===== config.mk =====
export PLATFORM = asap7
export DESIGN_NAME = cmp_iter
export DESIGN_NICKNAME = d
export VERILOG_FILES = /design/src/rtl/cmp_pkg.sv /design/src/rtl/cmp.sv /design/src/rtl/cmp_iter.sv
export SDC_FILE = /design/constraint.sdc
export NUM_CORES = 1
export LEC_CHECK = 0
export BUFFER_PORTS_ARGS = -buffer_cell BUFx2_ASAP7_75t_R
export CAP_MARGIN = 20
export CORE_UTILIZATION = 35
export CORNER = TC
export DETAILED_ROUTE_END_ITERATION = 7
export PLACE_DENSITY_LB_ADDON = 0.08
export SLEW_MARGIN = 20
export SYNTH_ARGS = -nofsm -noshare
export SYNTH_HDL_FRONTEND = slang
export SYNTH_SLANG_ARGS = --single-unit

===== constraint.sdc =====
# times in ps, capacitances in fF
create_clock -name clk -period 390 [get_ports clk]
set_input_delay 39 -clock clk [delete_from_list [all_inputs] [get_ports clk]]
set_output_delay 39 -clock clk [all_outputs]
set_load 3 [all_outputs]

===== src/rtl/cmp_pkg.sv =====
// Shared types and helpers for the iterative comparator (cmp_iter) and its chunk compare.
package cmp_pkg;

  typedef enum logic [1:0] {
    IDLE,
    BUSY,
    DONE
  } state_t;

  typedef struct packed {
    logic eq;
    logic gt;
    logic lt;
  } res_t;

  // Bit offset of chunk 'idx' when the operand is cut into 'width'-bit chunks.
  function automatic int unsigned chunk_lsb(input int unsigned idx, input int unsigned width);
    return idx * width;
  endfunction

endpackage


===== src/rtl/cmp.sv =====
// Combinational unsigned magnitude comparator, used by cmp_iter for one chunk per cycle.
module cmp #(
  parameter int unsigned W = 16
) (
  input  logic [W-1:0] i_a,
  input  logic [W-1:0] i_b,
  output logic         o_eq,
  output logic         o_gt,
  output logic         o_lt
);

  assign o_eq = (i_a == i_b);
  assign o_gt = (i_a > i_b);
  assign o_lt = (i_a < i_b);

endmodule


===== src/rtl/cmp_iter.sv =====
// Iterative MSB-first chunked magnitude comparator with valid/ready request and result ports.
// Optional CMP_ITER_EARLY_EXIT_EN: stop on the first differing chunk instead of scanning all N.
module cmp_iter
  import cmp_pkg::*;
#(
  parameter int unsigned W = 64,
  parameter int unsigned C = 16
) (
  input  logic         clk,
  input  logic         arst,
  input  logic         i_vld,
  input  logic [W-1:0] i_a,
  input  logic [W-1:0] i_b,
  input  logic         i_signed,
  output logic         o_rdy,
  output logic         o_res_vld,
  input  logic         i_res_rdy,
  output logic         o_eq,
  output logic         o_gt,
  output logic         o_lt
);

  localparam int unsigned N  = W / C;
  localparam int unsigned CW = (N > 1) ? $clog2(N) : 1;

  if ((W % C) != 0 || C > W) begin : g_bad_cfg
    $error("cmp_iter: W must be a non-zero multiple of C and C must not exceed W");
  end

  state_t         state_q, state_d;
  logic [CW-1:0]  cnt_q;
  logic [W-1:0]   a_q, b_q;
  logic [W-1:0]   flip;
  logic [C-1:0]   a_chunk, b_chunk;
  logic           chunk_eq, chunk_gt, chunk_lt_unused;
  logic           last_beat;
  res_t           res_q;

`ifndef CMP_ITER_EARLY_EXIT_EN
  logic           dec_q;
  logic           dec_gt_q;
`endif

  // Flipping the sign bit of both operands maps two's-complement order onto unsigned order.
  always_comb begin
    flip        = '0;
    flip[W-1]   = i_signed;
    a_chunk     = C'(a_q >> chunk_lsb(32'(cnt_q), C));
    b_chunk     = C'(b_q >> chunk_lsb(32'(cnt_q), C));
    last_beat   = (cnt_q == '0);
  end

  cmp #(.W(C)) u_cmp (
    .i_a  (a_chunk),
    .i_b  (b_chunk),
    .o_eq (chunk_eq),
    .o_gt (chunk_gt),
    .o_lt (chunk_lt_unused)
  );

  always_ff @(posedge clk or posedge arst) begin
    if (arst) state_q <= IDLE;
    else      state_q <= state_d;
  end

  always_comb begin
    state_d   = state_q;
    o_rdy     = 1'b0;
    o_res_vld = 1'b0;
    case (state_q)
      IDLE: begin
        o_rdy = 1'b1;
        if (i_vld) state_d = BUSY;
      end
      BUSY: begin
`ifdef CMP_ITER_EARLY_EXIT_EN
        if (!chunk_eq || last_beat) state_d = DONE;
`else
        if (last_beat) state_d = DONE;
`endif
      end
      DONE: begin
        o_res_vld = 1'b1;
        if (i_res_rdy) state_d = IDLE;
      end
      default: state_d = IDLE;
    endcase
  end

  always_ff @(posedge clk or posedge arst) begin
    if (arst) begin
      a_q      <= '0;
      b_q      <= '0;
      cnt_q    <= '0;
      res_q    <= '0;
`ifndef CMP_ITER_EARLY_EXIT_EN
      dec_q    <= 1'b0;
      dec_gt_q <= 1'b0;
`endif
    end else begin
      case (state_q)
        IDLE: begin
          if (i_vld) begin
            a_q   <= i_a ^ flip;
            b_q   <= i_b ^ flip;
            cnt_q <= CW'(N - 1);
`ifndef CMP_ITER_EARLY_EXIT_EN
            dec_q <= 1'b0;
`endif
          end
        end
        BUSY: begin
`ifdef CMP_ITER_EARLY_EXIT_EN
          if (!chunk_eq)      res_q <= '{eq: 1'b0, gt: chunk_gt, lt: ~chunk_gt};
          else if (last_beat) res_q <= '{eq: 1'b1, gt: 1'b0, lt: 1'b0};
          else                cnt_q <= cnt_q - CW'(1);
`else
          // The most significant differing chunk wins; later chunks cannot overwrite it.
          if (!dec_q && !chunk_eq) begin
            dec_q    <= 1'b1;
            dec_gt_q <= chunk_gt;
          end
          if (last_beat) begin
            if (dec_q)          res_q <= '{eq: 1'b0, gt: dec_gt_q, lt: ~dec_gt_q};
            else if (!chunk_eq) res_q <= '{eq: 1'b0, gt: chunk_gt, lt: ~chunk_gt};
            else                res_q <= '{eq: 1'b1, gt: 1'b0, lt: 1'b0};
          end else begin
            cnt_q <= cnt_q - CW'(1);
          end
`endif
        end
        default: ;
      endcase
    end
  end

  assign o_eq = res_q.eq;
  assign o_gt = res_q.gt;
  assign o_lt = res_q.lt;

endmodule


Word-level counts from Yosys, hierarchy flattened
Index checks and enable logic that the tools add are counted.
{"block": "totals", "input_bits": 133, "memories": 0, "reg_bits": 137, "romBits": 0, "latch_bits": 0, "word_cells": 51, "mem_bits_rw": 0}
{"block": "classes", "multipliers": 0, "addsub": 1, "bitwise": 4, "shift": 2, "reduce_logical": 12, "n_mux": 14, "magnitude_cmp": 1, "n_div": 0, "eq_ne": 8}
{"op": "$shr A64 B6 Y16", "count": 2}
{"op": "$xor A64 B64 Y64", "count": 2}
{"op": "$eq A16 B16 Y1", "count": 1}
{"op": "$gt A16 B16 Y1", "count": 1}
{"op": "$mux W2", "count": 5}
{"op": "$ne A2 B2 Y1 const B", "count": 5}
{"op": "$reduce_and A3 Y1", "count": 3}
{"op": "$mux W3", "count": 2}
{"op": "$pmux W2 S3", "count": 1}
{"op": "$reduce_and A2 Y1", "count": 3}
{"op": "$logic_not A2 Y1", "count": 2}
{"op": "$mux W1", "count": 4}
{"op": "$pmux W2 S2", "count": 1}
{"op": "$eq A2 B1 Y1 const B", "count": 1}
{"op": "$eq A2 B2 Y1 const B", "count": 1}
{"op": "$logic_not A1 Y1", "count": 2}
{"op": "$not A1 Y1", "count": 2}
{"op": "$pmux W1 S2", "count": 1}
{"op": "$reduce_bool A2 Y1", "count": 1}
{"op": "$sub A2 B1 Y2 const B", "count": 1}
{"op": "$logic_and A1 B1 Y1", "count": 1}

Logic depth before layout (Yosys ltp)
Gate-level depths: netlist (run 1).
{"block": "depth", "ltp_word": 6, "ltp_mapped": 11}

Modules after synthesis
A second synthesis (run 1) with hierarchy kept.
{"block": "hier_totals", "hier_cells": 777, "area_unflattened_um2": 110.166}
{"module": "cmp_iter", "seq_area_each_um2": 51.934, "n_inst": 1, "area_each_um2": 103.664, "cells_per_inst": 712}
{"module": "cmp", "seq_area_each_um2": 0.000, "n_inst": 1, "area_each_um2": 6.503, "cells_per_inst": 65}

Worst setup path after synthesis (run 1)
OpenSTA, ideal clock, no wires.
{"block": "synth_path", "kind": "register -> register", "from": "reg cnt_q[1]", "to": "reg dec_gt_q", "path_stages_with_launch": 11, "required_time_ps": 366.8, "period_less_slack_ps": 375.0, "path_buffers": 3, "arrival_ps": 351.8, "setup_slack_ps": 15.0, "path_cell_list": "DFFASRHQNx1 -> BUFx6f -> BUFx12f -> BUFx4f -> OA211x2 -> NOR2x1 -> XNOR2x2 -> OR5x1 -> OR4x2 -> AND2x4 -> AOI21x1"}
{"block": "synth_between", "elab_chain_len": 5, "elab_cells_between_ends": 7}
{"item": "from (decl)", "line": "cmp_iter.sv:31", "text": "logic [CW-1:0] cnt_q;"}
{"item": "from (signal assigned)", "line": "cmp_iter.sv:106", "text": "cnt_q <= CW'(N - 1);"}
{"item": "from (signal assigned)", "line": "cmp_iter.sv:128", "text": "cnt_q <= cnt_q - CW'(1);"}
{"item": "parallel branches: the longest is 5 deep, another holds $gt A16 B16 Y1"}
{"item": "to (signal assigned)", "line": "cmp_iter.sv:121", "text": "dec_gt_q <= chunk_gt;"}
{"item": "to (decl)", "line": "cmp_iter.sv:41", "text": "logic dec_gt_q;"}
Several ways; the timed one is not identified.
A chain may end at the register's enable or synchronous reset.

Worst setup path after layout (run 1)
{"block": "layout_path", "from": "reg cnt_q[1]", "to": "reg dec_q"}
{"block": "layout_between", "elab_chain_len": 6, "elab_cells_between_ends": 7}
{"item": "$shr A64 B6 Y16, on equally long branches", "line": "cmp_iter.sv:48, cmp_iter.sv:49"}
{"item": "$eq A16 B16 Y1 *", "line": "cmp.sv:12", "text": "assign o_eq = (i_a == i_b);"}
{"item": "$logic_not A1 Y1 *"}
{"item": "$logic_and A1 B1 Y1 *", "line": "cmp_iter.sv:119", "text": "if (!dec_q && !chunk_eq) begin"}
{"item": "$ne A2 B2 Y1 (no line) *"}
{"item": "$reduce_and A3 Y1 (no line) *"}
{"item": "to (signal assigned)", "line": "cmp_iter.sv:97", "text": "dec_q <= 1'b0;"}
{"item": "to (signal assigned)", "line": "cmp_iter.sv:108", "text": "dec_q <= 1'b0;"}
{"item": "to (signal assigned)", "line": "cmp_iter.sv:120", "text": "dec_q <= 1'b1;"}
{"item": "to (decl)", "line": "cmp_iter.sv:40", "text": "logic dec_q;"}
Mark *: on every way between the ends. The rest lies on a longest branch, timed or not.

==> out/qor.txt, run 1 <==
Min cycle time layout = 401 ps
Cell with the most instances after synthesis = DFFASRHQNx1
Maximum VDD drop = 5.45 mV
Static Leak = 111 nW
Bufs on Longest Clock Path = 2
Via count = 8,744
Cell variety after synth = 36
DP Cell Count = 1,143
Max-Cap Viols = 0
Clk Latency, worst-skew pair = 87 ps
R2r setup slk = -11 ps
Synth top area share = 47.8%
Chip width = 19.6 microns
Average wire per standard cell = 1.86 microns
Slew @ Worst Pin = 238 ps
Post-synthesis register bit count = 137
First-pass iteration count of the detailed router = 3
Routed Antenna Nets = 0
WS Path Type = register to register
Worst slack, placed = -9.46 ps
Synth async-reset ratio = 100%
Commonest cells in the netlist = DFFASRHQNx1 (137), OA21x2 (130), NAND2x1 (122), INVx1 (69), OR2x2 (63)
Synth Flop Type = DFFASRHQNx1
Synthesized area = 109 sq um
Drt total wl = 2680 microns
Final cycle utilization of the critical path = 103%
Vias in the first global route = 8,291
Post-synthesis sequential area ratio = 47.8%
Largest net degree at the start of global routing = 100
Worst hold-check path type = input port to asynchronous set/reset pin
H-tree depth = 4
Fin nets = 1,434
Fill cell count = 1,683
PnR worst setup slack = -11.0 ps
Max-slew violations = 0
Via/cell ratio = 6.07
Port Buf Inserts = 137
Crit. End Element = register
Worst rel slew slack = 25.7%
Failing checks = setup timing
GRT Overall Usage = 8.69%
CTS Buf Count = 17
Placement Cell Area = 128 sq um
Post-route cell area = 154 sq um
Setup Skew = 5.87 ps
Fmax = 2490 MHz
Share of layout cells above drive strength 1 = 57.2%
Yosys warns = 1
Worst Path Arrival = 478 ps
Clock sinks = 137
Routability Congestion = 0.577
Gr ovfl total = 0
Final Setup Violations = 2
Synth top area cells = DFFASRHQNx1 (48%), OA21x2 (12%), NAND2x1 (9.8%)
WP data required = 467 ps
I/O pin count = 138
Finished Layout Cells = 1,441
Die H = 19.6 microns
Post-Synthesis Cells = 749
Ant diodes = 0
Core area = 303 sq um
Residual DRC = 0
Syn Area/Cell = 0.145 sq um
First-pass GRT wire length = 4160 microns
Die area = 385 sq um
Clock transition at path regs = 15 ps
Status = finished with violations
CTS tree = done
# rows = 64
Pwr Density = 19,100 nW/um^2
Final HPWL DP = 1920 microns
Unrepaired setup endpoints after global routing = yes
Final hold violations = 0
Startpoint types = register
CP Max Fanout = 5
Root Driver = BUFx4
Initial Util = 35.8%
Area Overhead vs Synth = 41.9%
Yosys top cell by area = DFFASRHQNx1
DRT iter0 DRCs = 173
[final cells by class]
cell class                 count  area (sq um)  area share [%]
clock inverter                 7         0.612           0.397
tie                          137          5.99            3.89
inverter                      69          3.06            1.99
timing repair buffer         445          34.8            22.6
clock buffer                  24          4.77            3.09
tap                          128          3.73            2.42
sequential                   137          51.9            33.7
multi-input combinational    494          49.2            31.9
[cell usage in the layout, fill, tap and decap left out, types with 2 or more instances in the layout]
cell | netlist | routed
AND2x2 | 11 | 11
AND3x1 | 4 | 4
AO211x2 | 3 | 3
AO21x1 | 31 | 30
AO21x2 | 1 | 2
AO22x1 | 4 | 3
AOI21x1 | 8 | 8
BUFx10 | 0 | 23
BUFx12f | 4 | 3
BUFx2 | 35 | 396
BUFx3 | 5 | 32
BUFx6f | 2 | 11
DFFASRHQNx1 | 137 | 137
INVx1 | 69 | 68
INVx3 | 0 | 3
INVx4 | 0 | 3
NAND2x1 | 122 | 121
NOR2x1 | 35 | 34
OA211x2 | 48 | 48
OA21x2 | 130 | 130
OA22x2 | 3 | 3
OAI21x1 | 5 | 5
OAI22x1 | 3 | 3
OR2x2 | 63 | 63
OR4x1 | 3 | 3
OR5x1 | 4 | 4
TIEHIx1 | 1 | 137
XNOR2x2 | 6 | 6
[per-stage QoR]
step                hold WS, ps  power [mW]  util [%]  TNS (ps)
floorplan                  44.9        2.18         -         0
global placement           57.5        2.42      42.3     -14.6
detailed placement         57.2        2.42      42.3     -23.2
CTS                       -25.8        2.90      49.8     -22.8
global route              0.669        3.05      50.8     -49.7
finish                    0.136        2.94      50.8     -20.5
[state kept, by name, indices dropped and copies added (netlist names)]
register / count
a_q: 64
o_gt: 1
dec_gt_q: 1
o_eq: 1
cnt_q: 2
dec_q: 1
o_lt: 1
b_q: 64
state_q: 2
[report_power, final]
part / internal (mW) / leakage (nW) / switching, mW / total (mW)
Sequential: 0.735 / 25.8 / 0.135 / 0.870
Clock: 0.260 / 7.83 / 0.171 / 0.431
Combinational: 0.910 / 77.7 / 0.727 / 1.64
[cells by family after synthesis]
kind of cell | share of synthesized area, %
other | 0.0403
buffers and inverters | 6.98
AOI/OAI and AO/OA | 23.8
DFF | 47.8
and+or+nand+nor | 20.2
xor gates and xnor gates | 1.05
adders and majority gates | 0.121
[worst max-delay path, stage by stage (launching register included)]
cell and delay (ps):
DFFASRHQNx1 62, BUFx3 25, BUFx6f 21, BUFx3 19
NAND2x1 9, OA211x2 40, OA221x2 33, AO221x1 33
OR4x1 40, OR4x2 56, AND2x4 26, AO21x2 24
[per-layer routing]
metal / vias to the layer above / track usage (%) / wire (microns)
M1: 3439 / - / -
M2: 4839 / 20.4 / 1120
M3: 369 / 16.8 / 1280
M4: 97 / 2.33 / 160
M5: 0 / 3.13 / 121
M6: 0 / 0 / 0
M7: - / 0 / 0
[final timing paths]
check	from	end	cells past startpoint
worst min-delay path	arst	b_q[61]	4
min in group clk	i_signed	b_q[63]	4
worst max register to register	cnt_q[1]	dec_q	11
max in group asynchronous	arst	a_q[53]	5
worst min register to register	a_q[0]	a_q[0]	1
worst max-delay path	cnt_q[1]	dec_q	11
[what timing repair did]
item,CTS,global route
hold buffers,236,23
setup buffers,0,5
gates resized for setup,1,17
endpoints found under the hold margin,186,68
gates cloned,0,3
setup endpoints to repair,4,5
pin swaps,0,11
(Power assumes the default switching activity.)
==> inputs of run 2 (changes only) <==
--- a/config.mk
+++ b/config.mk
@@ -10,7 +10,7 @@
 export CORE_UTILIZATION = 35
 export CORNER = TC
 export DETAILED_ROUTE_END_ITERATION = 7
-export PLACE_DENSITY_LB_ADDON = 0.08
+export PLACE_DENSITY = 0.61
 export SLEW_MARGIN = 20
 export SYNTH_ARGS = -nofsm -noshare
 export SYNTH_HDL_FRONTEND = slang
==> run 2 against run 1 <==
Effect of this change: the run still ends with setup timing unresolved; setup slack gained 4.1 ps; cell area shrank 0.11%; sequential share of layout area is essentially flat; clock-buffer cell count shrank 3; combinational power is essentially flat; maximum frequency grew 1.0%; core utilization shrank 0.058 points; global-route usage shrank 0.11 points; largest cell class unchanged.
==> out/qor.txt, run 2 (synthesis gave the netlist of run 1 again) <==
Status = finished with violations (unchanged)
Failing checks = setup timing (unchanged)
Fmax = 2520 MHz (was 2490 MHz)
Worst Path Arrival = 473 ps (was 478 ps)
Final hold violations = 0 (unchanged)
Vias in the first global route = 8,359 (was 8,291)
Pwr Density = 19,000 nW/um^2 (was 19,100 nW/um^2)
CTS Buf Count = 17 (unchanged)
WP data required = 466 ps (was 467 ps)
Static Leak = 111 nW (about the same)
Final Setup Violations = 3 (was 2)
Routed Antenna Nets = 0 (unchanged)
Post-route cell area = 154 sq um (about the same)
CTS tree = done (unchanged)
Unrepaired setup endpoints after global routing = yes (unchanged)
H-tree depth = 4 (unchanged)
Largest net degree at the start of global routing = 111 (was 100)
CP Max Fanout = 16 (was 5)
CP Cell Sequence = BUFx6f > BUFx3 > NAND2x1 > OA211x2 > OA221x2 > AO221x1 > OR4x1 > OR4x2 > BUFx6f > NAND3x1 > OAI21x1 (was BUFx3 > BUFx6f > BUFx3 > NAND2x1 > OA211x2 > OA221x2 > AO221x1 > OR4x1 > OR4x2 > AND2x4 > AO21x2)
Clk Latency, worst-skew pair = 86 ps (was 87 ps)
Most common cell after layout, fill and taps aside = BUFx2 (unchanged)
Initial Util = 35.8% (unchanged)
Clock sinks = 137 (unchanged)
Ant diodes = 0 (unchanged)
Setup Skew = 5.95 ps (was 5.87 ps)
Min cycle time layout = 397 ps (was 401 ps)
Most common cell on crit path = BUFx6f (was BUFx3)
Placement Cell Area = 129 sq um (was 128 sq um)
Finished Layout Cells = 1,443 (was 1,441)
Final cycle utilization of the critical path = 102% (was 103%)
WS Path Type = register to register (unchanged)
Via count = 8,793 (was 8,744)
Slowest stage cell, crit path = DFFASRHQNx1 (unchanged)
Core area = 303 sq um (unchanged)
Via/cell ratio = 6.09 (was 6.07)
Area Overhead vs Synth = 41.8% (was 41.9%)
Fin nets = 1,435 (was 1,434)
Hold slack = 5.41 ps (was 0.136 ps)
Maximum VDD drop = 6.54 mV (was 5.45 mV)
Max-Cap Viols = 0 (unchanged)
Drt total wl = 2670 microns (was 2680 microns)
Slew @ Worst Pin = 263 ps (was 238 ps)
Final HPWL DP = 1870 microns (was 1920 microns)
Average wire per standard cell = 1.85 microns (was 1.86 microns)
Worst rel slew slack = 17.8% (was 25.7%)
Port Buf Inserts = 137 (unchanged)
Startpoint types = register (unchanged)
Die area = 385 sq um (unchanged)
Routability Congestion = 0.578 (was 0.577)
GRT Overall Usage = 8.58% (was 8.69%)
Crit. End Element = register (unchanged)
Worst hold-check path type = input port to register (was input port to asynchronous set/reset pin)
Crit-path max cell delay = 63 ps (was 62 ps)
DP Cell Count = 1,145 (was 1,143)
PnR worst setup slack = -6.96 ps (was -11.0 ps)
Top delay family on crit path = simple AND/OR/NAND/NOR gates (was compound AO/OA/AOI/OAI gates)
DRT iter0 DRCs = 199 (was 173)
Clock transition at path regs = 17 ps (was 15 ps)
First-pass iteration count of the detailed router = 4 (was 3)
Chip width = 19.6 microns (unchanged)
Root Driver = BUFx4 (unchanged)
Share of layout cells above drive strength 1 = 57.0% (was 57.2%)
Gr ovfl total = 0 (unchanged)
Bufs on Longest Clock Path = 2 (unchanged)
First-pass GRT wire length = 4150 microns (was 4160 microns)
WP buf/inv = 3 (unchanged)
Worst slack, placed = -1.79 ps (was -9.46 ps)
Commonest cells after routing, fill and taps aside = BUFx2 (398), DFFASRHQNx1 (137), TIEHIx1 (137), OA21x2 (130), NAND2x1 (122) (was BUFx2 (396), DFFASRHQNx1 (137), TIEHIx1 (137), OA21x2 (130), NAND2x1 (121))
I/O pin count = 138 (unchanged)
Die H = 19.6 microns (unchanged)
# rows = 64 (unchanged)
Largest registers = a_q: 64 flops, b_q: 64 flops (unchanged)
Fill cell count = 1,616 (was 1,683)
Residual DRC = 0 (unchanged)
Pwr Total = 2.92 mW (was 2.94 mW)
Max-slew violations = 0 (unchanged)
-- run 2: cell types whose count changed in the layout (fill, tap and decap cells not counted), sizes merged --
| cell | delta |
|---|---|
| INV | +4 |
| BUF | -2 |
-- run 2: timing repair --
item | 4_1_cts | 5_1_grt
endpoints found under the hold margin | 155 | 13
resized for setup | 1 | 3
setup endpoints to repair | 3 | 4
hold buffers | 236 | 25
setup buffers | 1 | 2
cloned | 0 | 1
-- run 2: cell type report --
cell class,instances,area [sq um],area share [%]
clock buffer,21,4.10,2.66
clock inverter,11,1.06,0.691
inverter,69,3.08,2.00
multi-input combinational,494,49.0,31.9
sequential,137,51.9,33.7
tap,128,3.73,2.42
tie,137,5.99,3.89
timing repair buffer,446,35.0,22.7
-- run 2: metal layers --
layer	wire length, microns	GRT usage [%]
M5	113	2.92
M7	0	0
M6	0	0
M4	207	2.33
M3	1270	16.6
M2	1080	20.3
-- run 2: path summary, 6_finish.rpt --
kind / startpoint / to / slack (ps) / depth (start not counted)
max: cnt_q[1] / o_gt / -7 / 11
min in group asynchronous: arst / a_q[10] / 15 / 5
max reg2reg: cnt_q[1] / o_gt / -7 / 11
max in group asynchronous: arst / o_gt / 261 / 6
min: i_signed / b_q[63] / 5 / 4
min reg2reg: a_q[0] / a_q[0] / 59 / 1
-- run 2: worst register-to-register path, stage by stage (launching register included) --
cell and delay, ps:
DFFASRHQNx1 63, BUFx6f 30, BUFx3 31, NAND2x1 8, OA211x2 39, OA221x2 33
AO221x1 34, OR4x1 43, OR4x2 54, BUFx6f 23, NAND3x1 16, OAI21x1 13
-- run 2: stage by stage --
| step | setup TNS (ps) | util (%) |
|---|---|---|
| 6_report | -15.5 | 50.8 |
| 2_1_floorplan | 0 | - |
| 5_1_grt | -45.4 | 50.8 |
| 4_1_cts | -13.3 | 49.9 |
| 3_3_place_gp | 0 | 42.4 |
| 3_5_place_dp | -2.19 | 42.4 |
-- run 2: power breakdown --
part	switching [mW]	total [mW]	leakage (nW)	internal, mW
logic	0.724	1.64	78.1	0.912
registers	0.138	0.873	25.8	0.735
clock network	0.185	0.416	7.36	0.231
